File: config.mk
export PLATFORM = ihp-sg13g2
export DESIGN_NAME = pipeline_hazard_ctrl_flat
export DESIGN_NICKNAME = d
export VERILOG_FILES = /design/src/rtl/pipeline_hazard_ctrl_if.sv /design/src/rtl/pipeline_hazard_ctrl.sv /design/src/flat_wrapper.sv
export SDC_FILE = /design/constraint.sdc
export NUM_CORES = 1
export LEC_CHECK = 0
export BUFFER_PORTS_ARGS = -buffer_cell sg13g2_buf_2
export CELL_PAD_IN_SITES_DETAIL_PLACEMENT = 0
export CELL_PAD_IN_SITES_GLOBAL_PLACEMENT = 1
export CORE_MARGIN = 22
export CORE_UTILIZATION = 40
export DETAILED_ROUTE_END_ITERATION = 7
export HOLD_SLACK_MARGIN = 0.1
export PLACE_DENSITY = 0.75
export SKIP_CTS_REPAIR_TIMING = 1
export SKIP_LAST_GASP = 1
export SYNTH_ARGS = -nofsm -noshare
export SYNTH_HDL_FRONTEND = slang
export SYNTH_SLANG_ARGS = --single-unit
File: constraint.sdc
create_clock -name clk -period 1.51 [get_ports clk]
set_clock_uncertainty 0.05 [all_clocks]
set_input_delay 0.302 -clock clk [delete_from_list [all_inputs] [get_ports clk]]
set_output_delay 0.302 -clock clk [all_outputs]
set_load 0.005 [all_outputs]
File: src/rtl/pipeline_hazard_ctrl_if.sv
// ----------------------------------------------------------------------------
// pipeline_hazard_ctrl_if
// Bundles the decode-side hazard inputs, the EX branch-resolution input and
// the interlock/flush/status outputs of the pipeline hazard controller.
//   master : pipeline side (drives decode info and branch resolution,
//            receives enables, bubble/flush strobes, state and counters)
//   slave  : hazard controller side
// Parameter CNT_W sets the width of the two performance counters and must
// match the controller's CNT_W.
// ----------------------------------------------------------------------------
interface pipeline_hazard_ctrl_if #(
  parameter int CNT_W = 16
);
  logic             dec_valid_In;
  logic [4:0]       dec_rs1_In;
  logic [4:0]       dec_rs2_In;
  logic             dec_rs1_used_In;
  logic             dec_rs2_used_In;
  logic [4:0]       dec_rd_In;
  logic             dec_rd_we_In;
  logic             ex_branch_taken_In;
  logic             pc_write_en_Out;
  logic             if_de_write_en_Out;
  logic             id_ex_bubble_Out;
  logic             if_de_flush_Out;
  logic             id_ex_flush_Out;
  logic [1:0]       state_Out;
  logic [CNT_W-1:0] stall_count_Out;
  logic [CNT_W-1:0] flush_count_Out;

  modport master (
    output dec_valid_In, dec_rs1_In, dec_rs2_In, dec_rs1_used_In,
           dec_rs2_used_In, dec_rd_In, dec_rd_we_In, ex_branch_taken_In,
    input  pc_write_en_Out, if_de_write_en_Out, id_ex_bubble_Out,
           if_de_flush_Out, id_ex_flush_Out, state_Out,
           stall_count_Out, flush_count_Out
  );

  modport slave (
    input  dec_valid_In, dec_rs1_In, dec_rs2_In, dec_rs1_used_In,
           dec_rs2_used_In, dec_rd_In, dec_rd_we_In, ex_branch_taken_In,
    output pc_write_en_Out, if_de_write_en_Out, id_ex_bubble_Out,
           if_de_flush_Out, id_ex_flush_Out, state_Out,
           stall_count_Out, flush_count_Out
  );
endinterface

File: src/rtl/pipeline_hazard_ctrl.sv
// ----------------------------------------------------------------------------
// pipeline_hazard_ctrl
// Interlock and flush controller for a 5-stage IF/ID/EX/MA/RW pipeline with no
// forwarding. A 3-entry destination scoreboard shadows ID_EX, EX_MA and MA_RW;
// a decoded instruction whose live source matches a pending destination stalls
// IF and IF_DE and sends a bubble into ID_EX. A taken branch resolved in EX
// kills the instructions in IF_DE and ID (flush beats stall).
// Ports:
//   clk    : pipeline clock, rising edge
//   rst_n  : asynchronous active-low reset
//   bus    : slave modport of pipeline_hazard_ctrl_if (decode inputs, branch
//            input, enables, bubble/flush strobes, state, counters)
// Parameters:
//   WB_BYPASS : 1 = register file writes through, MA_RW producer never hazards
//   CNT_W     : width of the saturating stall/flush counters
// ----------------------------------------------------------------------------
module pipeline_hazard_ctrl #(
  parameter bit WB_BYPASS = 1'b0,
  parameter int CNT_W     = 16
) (
  input logic                   clk,
  input logic                   rst_n,
  pipeline_hazard_ctrl_if.slave bus
);

  typedef enum logic [1:0] {
    ST_RUN   = 2'd0,
    ST_STALL = 2'd1,
    ST_FLUSH = 2'd2
  } state_t;

  typedef struct packed {
    logic       v;
    logic [4:0] rd;
  } sb_entry_t;

  // With write-through the MA_RW entry is already visible in the register
  // file, so only the first two scoreboard entries are searched.
  localparam int NCHK = WB_BYPASS ? 2 : 3;

  sb_entry_t        sb_r [3];
  state_t           state_r;
  state_t           state_next_s;
  logic [CNT_W-1:0] stall_cnt_r;
  logic [CNT_W-1:0] flush_cnt_r;
  logic             rs1_hit_s;
  logic             rs2_hit_s;
  logic             haz_s;
  logic             flush_s;
  logic             stall_s;

  // Source-register match against the scoreboard and hazard decision.
  always_comb begin
    rs1_hit_s = 1'b0;
    rs2_hit_s = 1'b0;
    for (int k = 0; k < NCHK; k++) begin
      if (sb_r[k].v && (sb_r[k].rd == bus.dec_rs1_In)) begin
        rs1_hit_s = 1'b1;
      end else begin
        rs1_hit_s = rs1_hit_s;
      end
      if (sb_r[k].v && (sb_r[k].rd == bus.dec_rs2_In)) begin
        rs2_hit_s = 1'b1;
      end else begin
        rs2_hit_s = rs2_hit_s;
      end
    end
    // x0 is hard-wired zero, so it never creates a dependency.
    haz_s = bus.dec_valid_In &
            ((bus.dec_rs1_used_In & (bus.dec_rs1_In != 5'd0) & rs1_hit_s) |
             (bus.dec_rs2_used_In & (bus.dec_rs2_In != 5'd0) & rs2_hit_s));
    flush_s = bus.ex_branch_taken_In;
    // A flush kills the dependent instruction, so it must not also stall.
    stall_s = haz_s & ~flush_s;
  end

  // Pipeline control strobes; these must act in the same cycle as the hazard.
  assign bus.pc_write_en_Out    = ~stall_s;
  assign bus.if_de_write_en_Out = ~stall_s;
  assign bus.id_ex_bubble_Out   = stall_s;
  assign bus.if_de_flush_Out    = flush_s;
  assign bus.id_ex_flush_Out    = flush_s;
  assign bus.state_Out          = state_r;
  assign bus.stall_count_Out    = stall_cnt_r;
  assign bus.flush_count_Out    = flush_cnt_r;

  // Next-state selection: flush has priority over stall.
  always_comb begin
    state_next_s = ST_RUN;
    if (flush_s) begin
      state_next_s = ST_FLUSH;
    end else if (stall_s) begin
      state_next_s = ST_STALL;
    end else begin
      state_next_s = ST_RUN;
    end
  end

  // State register recording the action taken in the previous cycle.
  always_ff @(posedge clk or negedge rst_n) begin
    if (!rst_n) begin
      state_r <= ST_RUN;
    end else begin
      state_r <= state_next_s;
    end
  end

  // Scoreboard shift; downstream stages always advance, only entry 0 is gated.
  always_ff @(posedge clk or negedge rst_n) begin
    if (!rst_n) begin
      for (int k = 0; k < 3; k++) begin
        sb_r[k] <= '{v: 1'b0, rd: 5'd0};
      end
    end else begin
      sb_r[2] <= sb_r[1];
      sb_r[1] <= sb_r[0];
      if (flush_s || stall_s) begin
        sb_r[0] <= '{v: 1'b0, rd: 5'd0};
      end else begin
        sb_r[0] <= '{v:  bus.dec_valid_In & bus.dec_rd_we_In & (bus.dec_rd_In != 5'd0),
                     rd: bus.dec_rd_In};
      end
    end
  end

  // Saturating performance counters.
  always_ff @(posedge clk or negedge rst_n) begin
    if (!rst_n) begin
      stall_cnt_r <= {CNT_W{1'b0}};
      flush_cnt_r <= {CNT_W{1'b0}};
    end else begin
      if (stall_s && (stall_cnt_r != {CNT_W{1'b1}})) begin
        stall_cnt_r <= stall_cnt_r + CNT_W'(1);
      end else begin
        stall_cnt_r <= stall_cnt_r;
      end
      if (flush_s && (flush_cnt_r != {CNT_W{1'b1}})) begin
        flush_cnt_r <= flush_cnt_r + CNT_W'(1);
      end else begin
        flush_cnt_r <= flush_cnt_r;
      end
    end
  end

endmodule

File: src/flat_wrapper.sv
// flat-port wrapper written by rule: the top's interface ports become plain ports
module pipeline_hazard_ctrl_flat 
#(
  parameter bit WB_BYPASS = 1'b0,
  parameter int CNT_W     = 16
)
  (clk, rst_n, bus_dec_valid_In, bus_dec_rs1_In, bus_dec_rs2_In, bus_dec_rs1_used_In, bus_dec_rs2_used_In, bus_dec_rd_In, bus_dec_rd_we_In, bus_ex_branch_taken_In, bus_pc_write_en_Out, bus_if_de_write_en_Out, bus_id_ex_bubble_Out, bus_if_de_flush_Out, bus_id_ex_flush_Out, bus_state_Out, bus_stall_count_Out, bus_flush_count_Out);
  pipeline_hazard_ctrl_if #(.CNT_W(CNT_W)) bus_i ();
  input logic clk;
  input logic rst_n;
  input wire logic [$bits(bus_i.dec_valid_In)-1:0] bus_dec_valid_In;
  input wire logic [$bits(bus_i.dec_rs1_In)-1:0] bus_dec_rs1_In;
  input wire logic [$bits(bus_i.dec_rs2_In)-1:0] bus_dec_rs2_In;
  input wire logic [$bits(bus_i.dec_rs1_used_In)-1:0] bus_dec_rs1_used_In;
  input wire logic [$bits(bus_i.dec_rs2_used_In)-1:0] bus_dec_rs2_used_In;
  input wire logic [$bits(bus_i.dec_rd_In)-1:0] bus_dec_rd_In;
  input wire logic [$bits(bus_i.dec_rd_we_In)-1:0] bus_dec_rd_we_In;
  input wire logic [$bits(bus_i.ex_branch_taken_In)-1:0] bus_ex_branch_taken_In;
  output wire logic [$bits(bus_i.pc_write_en_Out)-1:0] bus_pc_write_en_Out;
  output wire logic [$bits(bus_i.if_de_write_en_Out)-1:0] bus_if_de_write_en_Out;
  output wire logic [$bits(bus_i.id_ex_bubble_Out)-1:0] bus_id_ex_bubble_Out;
  output wire logic [$bits(bus_i.if_de_flush_Out)-1:0] bus_if_de_flush_Out;
  output wire logic [$bits(bus_i.id_ex_flush_Out)-1:0] bus_id_ex_flush_Out;
  output wire logic [$bits(bus_i.state_Out)-1:0] bus_state_Out;
  output wire logic [$bits(bus_i.stall_count_Out)-1:0] bus_stall_count_Out;
  output wire logic [$bits(bus_i.flush_count_Out)-1:0] bus_flush_count_Out;
  assign bus_i.dec_valid_In = bus_dec_valid_In;
  assign bus_i.dec_rs1_In = bus_dec_rs1_In;
  assign bus_i.dec_rs2_In = bus_dec_rs2_In;
  assign bus_i.dec_rs1_used_In = bus_dec_rs1_used_In;
  assign bus_i.dec_rs2_used_In = bus_dec_rs2_used_In;
  assign bus_i.dec_rd_In = bus_dec_rd_In;
  assign bus_i.dec_rd_we_In = bus_dec_rd_we_In;
  assign bus_i.ex_branch_taken_In = bus_ex_branch_taken_In;
  assign bus_pc_write_en_Out = bus_i.pc_write_en_Out;
  assign bus_if_de_write_en_Out = bus_i.if_de_write_en_Out;
  assign bus_id_ex_bubble_Out = bus_i.id_ex_bubble_Out;
  assign bus_if_de_flush_Out = bus_i.if_de_flush_Out;
  assign bus_id_ex_flush_Out = bus_i.id_ex_flush_Out;
  assign bus_state_Out = bus_i.state_Out;
  assign bus_stall_count_Out = bus_i.stall_count_Out;
  assign bus_flush_count_Out = bus_i.flush_count_Out;
  pipeline_hazard_ctrl #(.WB_BYPASS(WB_BYPASS), .CNT_W(CNT_W)) u_core (.clk(clk), .rst_n(rst_n), .bus(bus_i));
endmodule
==> results of run 1 <==
metrics by stage:
step / power, mW / setup slack, ns / utilization [%]
floorplan: 2.24 / -0.0833 / -
global placement: 2.42 / -0.208 / 48.0
detailed placement: 2.43 / -0.247 / 48.0
CTS: 2.94 / -0.269 / 49.3
global route: 3.04 / -0.334 / 50.4
finish: 2.92 / -0.207 / 50.4
cell type report:
class,instances,area [sq um],area share [%]
clock buffer,9,131,2.25
clock inverter,4,21.8,0.375
sequential,52,2560,44.0
timing repair buffer,106,909,15.6
multi-input combinational,178,2120,36.5
inverter,13,70.8,1.22
critical path, stage by stage, from the launching register on:
cell      delay, ns
dfrbpq_2       0.20
xor2_1         0.11
nor4_2         0.15
nand3_1        0.13
a221oi_1       0.21
or2_2          0.16
and2_1         0.09
buf_2          0.09
layout by cell type (no fill, tap or decap):
cell,count
a22oi_1,3
nor4_2,6
buf_1,40
nand2b_1,3
a221oi_1,3
nor3_1,6
nand4_1,12
dfrbpq_2,5
nor4_1,1
a21o_1,6
and2_1,10
mux2_1,6
buf_2,64
and3_1,7
o21ai_1,12
nor2_1,9
nor2_2,2
nand2_1,10
buf_4,10
nor2b_1,2
and4_1,4
or3_1,1
xnor2_1,24
inv_1,17
xor2_1,29
dfrbpq_1,47
buf_8,1
nand2_2,1
a21oi_1,8
nand3_1,12
or2_2,1
kinds of logic (layout without fill, tap and decap cells):
kind of cell,count (synthesis),after routing,share of synthesized area (%)
xor gates and xnor gates,53,53,16.2
muxes,6,6,2.29
AOI/OAI and AO/OA,32,32,7.01
buffers and inverters,20,132,2.86
DFF,52,52,53.5
and+or+nand+nor,87,87,18.2
worst paths after layout:
| check | from | to | cells after the start |
|---|---|---|---|
| worst max register to register | u_core.sb_r[3] | u_core.bus.stall_count_Out[8] | 8 |
| max in group asynchronous | rst_n | u_core.sb_r[0] | 3 |
| worst max-delay path | u_core.sb_r[3] | bus_id_ex_bubble_Out | 7 |
| worst min-delay path | bus_dec_rd_we_In | u_core.sb_r[17] | 3 |
| worst min register to register | u_core.sb_r[17] | u_core.sb_r[11] | 0 |
| min in group asynchronous | rst_n | u_core.bus.stall_count_Out[3] | 2 |
power groups by stage:
stage                     clock network (mW)  registers [mW]  logic [mW]
after floorplan                            0            2.11       0.129
after global placement                     0            2.12       0.304
after detailed placement                   0            2.12       0.308
after CTS                              0.543            2.09       0.309
after global routing                   0.593            2.10       0.347
final                                  0.521            2.09       0.312
sequential cells by signal, summed over array words and instances, names as in the netlist:
name / cells
u_core.bus.flush_count_Out: 16
u_core.sb_r: 18
u_core.bus.state_Out: 2
u_core.bus.stall_count_Out: 16
routing by layer:
| layer | track usage [%] | part of all wire [%] | wire [um] |
|---|---|---|---|
| Metal3 | 8.93 | 47 | 4120 |
| Metal2 | 12.2 | 52 | 4570 |
| Metal4 | 0 | 0.92 | 81 |
| Metal5 | 0 | 0 | 0 |
==> results.md, run 1 <==
- Status: complete, but fails checks
- Failing checks: setup timing
- CTS clk-pin slew, worst paths: 0.05 ns
- Mapped Cells: 250
- Tmin final: 1.72 ns
- Port Buffers: 60
- Die Y-Extent: 153 um
- CTS tree: done
- First DRT Iteration DRCs: 68
- Combinational power share: 10.7%
- Routed vias/inst: 5.53
- Pins over their fanout limit: 0
- Synthesized flop and latch total: 52
- Part of the cycle the worst path needs: 114%
- Sw Share: 17.7%
- Synth top cells by count: dfrbpq_1 (52), xor2_1 (29), xnor2_1 (24)
- CORE AREA: 0.0115 sq mm
- Largest net degree at the start of global routing: 9
- Reg2Reg Setup Slack: 0.04 ns
- Pwr dens: 503 mW/mm^2
- Slew @ Worst Pin: 0.229 ns
- Tap cells: 0
- Final net count: 382
- HPWL Detailed: 7190 um
- Fmax: 582 MHz
- Routability Congestion: 0.533
- Power share of the sequential group: 71.5%
- Crit start category: flip-flop
- Clk sinks: 52
- Wirelength per Cell: 24.2 um
- GRT Overall Usage: 5.20%
- I/O pins: 61
- Fin. max-slew vios: 0
- Hold Crit Class: in -> reg
- Top FF cell, synth: dfrbpq_1
- Worst Setup End Kind: output pin
- Worst-Skew Late Latency: 0.23 ns
- Final Instance Count excl. Fillers: 362
- Syn nets: 272
- Worst vdd ir: 5.75 mV
- Critical path class: reg -> out
- Initial Util: 41.3%
- Top-count cell post-synth: dfrbpq_1
- Area leader, netlist: dfrbpq_1
- DRT Wirelength: 8770 um
- Drt first pass iters: 4
- CP max FO: 3
- CTS Buf Count: 9
- NetSw: 0.518 mW
- Setup slack after layout: -0.207 ns
- DR vias: 2,001
- Clock power share: 17.8%
- Unrepaired setup endpoints after global routing: true
- Share of cells above drive strength 1: 24.9%
- Layout fillers: 683
- Synthesized area: 0.00476 sq mm
- First-pass GRT wire length: 13,700 um
- Final hold slack: 0.170 ns
- Drt drc: 0
- H-tree levels: 3
- Placement-stage cell area: 0.00554 sq mm
- Overflow after GRT: 0
- Syn. warnings: 1
- Rows: 28
- Worst-case clock buffer depth: 2
- Finished Cell Area: 0.00581 sq mm
- Internal power: 2.41 mW
- Detail Route Antenna Nets: 0
- Top cells by area, synth: dfrbpq_1 (54%), xor2_1 (8.8%), xnor2_1 (7.3%)
- Syn_area_per_cell: 19.0 sq um
- Die area: 0.0234 sq mm
- Finish-stage setup viols: 3
- Vias in the first global route: 2,161
- Setup tns final: -0.549 ns
- Placed cells: 343
- LEAKAGE: 381 nW
- Hold Fails Final Rpt: 0
- Ant diodes: 0
- Initial antenna violation count: 0
- Worst EP required: 1.16 ns
- Layout area overhead: 22.1%
- Post-synth top area share: 53.5%
- Seq/Total Area, Yosys: 53.5%
- Critical Path AT: 1.37 ns
- Library cells used by synthesis: 27
- Die extent in x: 153 um
- Max-slew headroom: 90.9%
- Clk root buf: buf_4
- Max-Cap Viols: 0
(Power assumes the default switching activity.)
==> run 2, diff against run 1 <==
Settings changed: RECOVER_POWER set to 50.
==> results.md, run 2 (synthesis gave the netlist of run 1 again) <==
- CTS clk-pin slew, worst paths: 0.05 ns (about the same)
- Max-Cap Viols: 0 (unchanged)
- Largest net degree at the start of global routing: 9 (unchanged)
- Unrepaired setup endpoints after global routing: true
- Leading cell type in the layout, fill and taps excluded: buf_2
- Max-slew headroom: 90.9% (about the same)
- Routability Congestion: 0.533 (unchanged)
- Tap cells: 0 (unchanged)
- DR WL Metal4: 78 um (-3.7%)
- Drt first pass iters: 4 (unchanged)
- First-pass GRT wire length: 13,700 um (unchanged)
- Hold Crit Class: in -> reg
- Clk sinks: 52 (unchanged)
- LEAKAGE: 381 nW (about the same)
- Total power: 2.92 mW (about the same)
- Reg2Reg Setup Slack: 0.04 ns (about the same)
- Drt drc: 0 (unchanged)
- Routed vias/inst: 5.53 (about the same)
- Worst vdd ir: 5.75 mV (about the same)
- Ant diodes: 0 (unchanged)
- Hold Fails Final Rpt: 0 (unchanged)
- Vias in the first global route: 2,161 (unchanged)
- DR vias: 2,003 (+0.10%)
- Part of the cycle the worst path needs: 114% (about the same)
- Reg with most FFs: u_core.sb_r
- Rows: 28 (unchanged)
- CP max FO: 3 (unchanged)
- Worst EP required: 1.16 ns (about the same)
- Slew @ Worst Pin: 0.229 ns (+0.0000312 ns)
- Metal3 WL: 4130 um (+0.27%)
- Final net count: 382 (unchanged)
- Pins over their fanout limit: 0 (unchanged)
- CORE AREA: 0.0115 sq mm (unchanged)
- Crit start category: flip-flop
- Final Instance Count excl. Fillers: 362 (unchanged)
- Fmax: 582 MHz (about the same)
- Layout fillers: 684 (+0.15%)
- Storage cell area: 0.00255 sq mm (-0.14%)
- Critical path class: reg -> out
- CTS tree: done
- Die Y-Extent: 153 um (unchanged)
- Failing checks: setup timing
- Clk root buf: buf_4
- Die extent in x: 153 um (unchanged)
- Pwr dens: 504 mW/mm^2 (+0.14%)
- Commonest non-fill, non-tap cells in the layout: buf_2 (60), dfrbpq_1 (49), buf_1 (44), xor2_1 (29), xnor2_1 (24)
- Placed cells: 343 (unchanged)
- Overflow after GRT: 0 (unchanged)
- Worst-Skew Late Latency: 0.23 ns (about the same)
- DRT Wirelength: 8770 um (about the same)
- Max reg flops: 18 (unchanged)
- Fin. max-slew vios: 0 (unchanged)
- Pre-CTS WS: -0.247 ns (unchanged)
- I/O pins: 61 (unchanged)
- Status: complete, but fails checks
- HPWL Detailed: 7190 um (unchanged)
- Setup slack after layout: -0.208 ns (-0.000203 ns)
- Wirelength per Cell: 24.2 um (about the same)
- Tmin final: 1.72 ns (+0.000203 ns)
- Worst Setup End Kind: output pin
- Worst-case clock buffer depth: 2 (unchanged)
- H-tree levels: 3 (unchanged)
- Finish-stage setup viols: 3 (unchanged)
- Share of cells above drive strength 1: 23.2% (-1.7 points)
- Port Buffers: 60 (unchanged)
- First DRT Iteration DRCs: 69 (+1.5%)
- Layout area overhead: 21.9%
- Wl on Metal2: 4560 um (about the same)
- Initial Util: 41.3% (unchanged)
- Initial antenna violation count: 0 (unchanged)
- GRT Overall Usage: 5.20% (unchanged)
- CTS Buf Count: 9 (unchanged)
- Final hold slack: 0.168 ns (-0.00194 ns)
- Area of the multi-input gates: 0.00212 sq mm (unchanged)
- Die area: 0.0234 sq mm (unchanged)
- Detail Route Antenna Nets: 0 (unchanged)
- Critical Path AT: 1.37 ns (about the same)
- Setup tns final: -0.550 ns (-0.000609 ns)
[run 2: worst paths after layout]
path                       depth (start not counted)              from                            end
setup / recovery                                   7    u_core.sb_r[3]           bus_id_ex_bubble_Out
setup reg to reg                                   8    u_core.sb_r[3]  u_core.bus.stall_count_Out[8]
max in group asynchronous                          3             rst_n                 u_core.sb_r[0]
min in group asynchronous                          2             rst_n  u_core.bus.stall_count_Out[3]
hold reg to reg                                    0   u_core.sb_r[17]                u_core.sb_r[11]
hold / removal                                     3  bus_dec_rd_we_In                u_core.sb_r[17]
[run 2: stage by stage]
| step | cell area (sq um) | util, % |
|---|---|---|
| after floorplan | 4760 | - |
| after global placement | 5540 | 48.0 |
| after detailed placement | 5540 | 48.0 |
| after CTS | 5690 | 49.3 |
| after global routing | 5800 | 50.3 |
| final | 5800 | 50.3 |
[run 2: final cells by class]
class                           instances  share of cell area [%]
Multi-Input combinational cell        178                    36.6
Inverter                               13                    1.22
Timing Repair Buffer                  106                    15.5
Clock buffer                            9                    2.25
Clock inverter                          4                   0.375
Sequential cell                        52                    44.0
[run 2: metal layers]
| metal | vias to the layer above | part of all wire (%) | global-route usage (%) |
|---|---|---|---|
| Metal5 | - | 0 | 0 |
| Metal4 | 0 | 0.89 | 0 |
| Metal3 | 15 | 47 | 8.93 |
| Metal2 | 856 | 52 | 12.2 |
| Metal1 | 1132 | - | - |
[run 2: critical path: stages (launching register included)]
cell	delay, ns
dfrbpq_2	0.20
xor2_1	0.11
nor4_2	0.15
nand3_1	0.13
a221oi_1	0.21
or2_2	0.16
and2_1	0.09
buf_2	0.09
[run 2: report_power, final]
group          switching [mW]  internal, mW
Combinational           0.148         0.162
Clock                   0.295         0.228
Sequential             0.0766          2.01
Total                   0.519          2.40
==> run 3, diff against run 2 <==
Settings changed: REMOVE_ABC_BUFFERS set to 1, SKIP_LAST_GASP 1 to unset.
==> results.md, run 3 (synthesis gave the netlist of run 1 again) <==
- Setup tns final: -0.547 ns (+0.00248 ns)
- H-tree levels: 3 (unchanged)
- Worst Setup End Kind: output pin
- Critical Path, Cell by Cell: xor2_1 -> nor4_2 -> a22oi_1 -> a221oi_1 -> or2_2 -> and2_1 -> buf_2
- Clk root buf: buf_4
- DR vias: 2,034 (+1.5%)
- Reg2reg start: u_core.sb_r[7]
- Leading cell type in the layout, fill and taps excluded: buf_2
- Largest net degree at the start of global routing: 9 (unchanged)
- Fmax: 586 MHz (+0.71%)
- Pre-CTS WS: -0.254 ns (-0.00719 ns)
- Die area: 0.0234 sq mm (unchanged)
- CTS tree: done
- Overflow after GRT: 0 (unchanged)
- Reg2Reg Setup Slack: 0.07 ns (+0.03 ns)
- Routed vias/inst: 5.54 (+0.16%)
- Initial Util: 41.3% (unchanged)
- CORE AREA: 0.0115 sq mm (unchanged)
- Max-slew headroom: 90.3% (-0.54 points)
- LEAKAGE: 381 nW (about the same)
- Port Buffers: 60 (unchanged)
- Pins over their fanout limit: 0 (unchanged)
- Detail Route Antenna Nets: 0 (unchanged)
- Tmin final: 1.71 ns (-0.0122 ns)
- Routability Congestion: 0.539 (+1.1%)
- Max-Cap Viols: 0 (unchanged)
- Vias in the first global route: 2,211 (+2.3%)
- Worst EP required: 1.16 ns (about the same)
- Critical path class: reg -> out
- Top layer in use: Metal4
- Reg2reg end: u_core.bus.stall_count_Out[7]
- Worst-Skew Late Latency: 0.23 ns (about the same)
- Status: complete, but fails checks
- Final net count: 387 (+1.3%)
- First-pass GRT wire length: 14,000 um (+2.0%)
- Commonest non-fill, non-tap cells in the layout: buf_2 (62), buf_1 (47), dfrbpq_1 (45), xor2_1 (29), xnor2_1 (24)
- Share of cells above drive strength 1: 24.3% (+1.0 points)
- GRT Overall Usage: 5.33% (+0.12 points)
- Ant diodes: 0 (unchanged)
- Reg with most FFs: u_core.sb_r
- Worst vdd ir: 6.12 mV (+6.4%)
- Hold Crit Class: in -> reg
- Failing checks: setup timing
- Clk sinks: 52 (unchanged)
- Wirelength per Cell: 24.6 um (+1.5%)
- CP max stage delay: 0.20 ns (about the same)
- Crit start category: flip-flop
- HPWL Detailed: 7280 um (+1.4%)
- CTS clk-pin slew, worst paths: 0.05 ns (about the same)
- Initial antenna violation count: 0 (unchanged)
- Setup slack after layout: -0.195 ns (+0.0122 ns)
- Drt drc: 0 (unchanged)
- Die Y-Extent: 153 um (unchanged)
- Wl on Metal2: 4790 um (+4.9%)
- Drt first pass iters: 4 (unchanged)
- Critical Path AT: 1.35 ns (-0.02 ns)
- CP max FO: 3 (unchanged)
- Fin util: 50.8% (+0.46 points)
- DRT Wirelength: 9020 um (+2.9%)
- R2R cell count: 9 (+1)
- Hold depth: 3 (unchanged)
- Fin. max-slew vios: 0 (unchanged)
- Slew @ Worst Pin: 0.242 ns (+0.0135 ns)
- Die extent in x: 153 um (unchanged)
- Hold Fails Final Rpt: 0 (unchanged)
- Tap cells: 0 (unchanged)
- Worst hold endpoint: u_core.sb_r[17]
- Max reg flops: 18 (unchanged)
- Final Instance Count excl. Fillers: 367 (+1.4%)
- Worst-case clock buffer depth: 2 (unchanged)
- Min-delay src: bus_dec_rd_we_In
- Critical path's slowest cell: dfrbpq_2
- I/O pins: 61 (unchanged)
- Rows: 28 (unchanged)
- Placed cells: 345 (+0.58%)
- Pwr dens: 499 mW/mm^2 (-0.86%)
- Finish-stage setup viols: 3 (unchanged)
- First DRT Iteration DRCs: 100 (+45%)
- Unrepaired setup endpoints after global routing: true
- Part of the cycle the worst path needs: 113% (-0.81 points)
- DR WL Metal4: 50 um (-36%)
- Layout area overhead: 23.0%
- Metal3 WL: 4190 um (+1.4%)
- CTS Buf Count: 9 (unchanged)
-- run 3: final cells by class --
cell class                 instances  area (sq um)
multi-input combinational        178          2120
fill                             675          5680
clock inverter                     4          21.8
inverter                          13          70.8
timing repair buffer             111           951
clock buffer                       9           131
sequential                        52          2560
-- run 3: power breakdown --
part / internal [mW] / switching [mW]
clock network: 0.228 / 0.288
logic: 0.165 / 0.153
registers: 2.02 / 0.0746
total: 2.41 / 0.515
-- run 3: per-layer routing --
layer	vias up	track usage, %
Metal5	-	0
Metal4	0	0
Metal3	6	8.85
Metal2	887	12.9
Metal1	1141	-
-- run 3: through the flow --
step / cell area (sq um) / hold WS [ns] / total power, mW
CTS: 5700 / 0.158 / 2.93
finish: 5860 / 0.167 / 2.92
global route: 5860 / 0.148 / 3.04
floorplan: 4700 / 0.151 / 2.24
detailed placement: 5540 / 0.169 / 2.43
global placement: 5540 / 0.170 / 2.42
-- run 3: worst max path at each step --
stage | slack (ns) | start | to | cells past startpoint
after floorplan | -0.27 | bus_dec_rs2_In[2] | bus_id_ex_bubble_Out | 6
after global placement | -0.23 | bus_dec_rs2_In[3] | u_core.bus.stall_count_Out[7] | 9
after detailed placement | -0.25 | bus_dec_rs2_In[2] | u_core.bus.stall_count_Out[7] | 9
after CTS | -0.31 | u_core.sb_r[8] | bus_id_ex_bubble_Out | 7
after global routing | -0.36 | u_core.sb_r[7] | bus_id_ex_bubble_Out | 7
final | -0.20 | u_core.sb_r[7] | bus_id_ex_bubble_Out | 7
-- run 3: critical path, delay by kind of cell, from the launching register on --
family / cells / cell delay (ns)
and+or+nand+nor: 3 / 0.41
DFF: 1 / 0.20
xor gates and xnor gates: 1 / 0.11
buffers and inverters: 1 / 0.08
AOI/OAI and AO/OA: 2 / 0.32
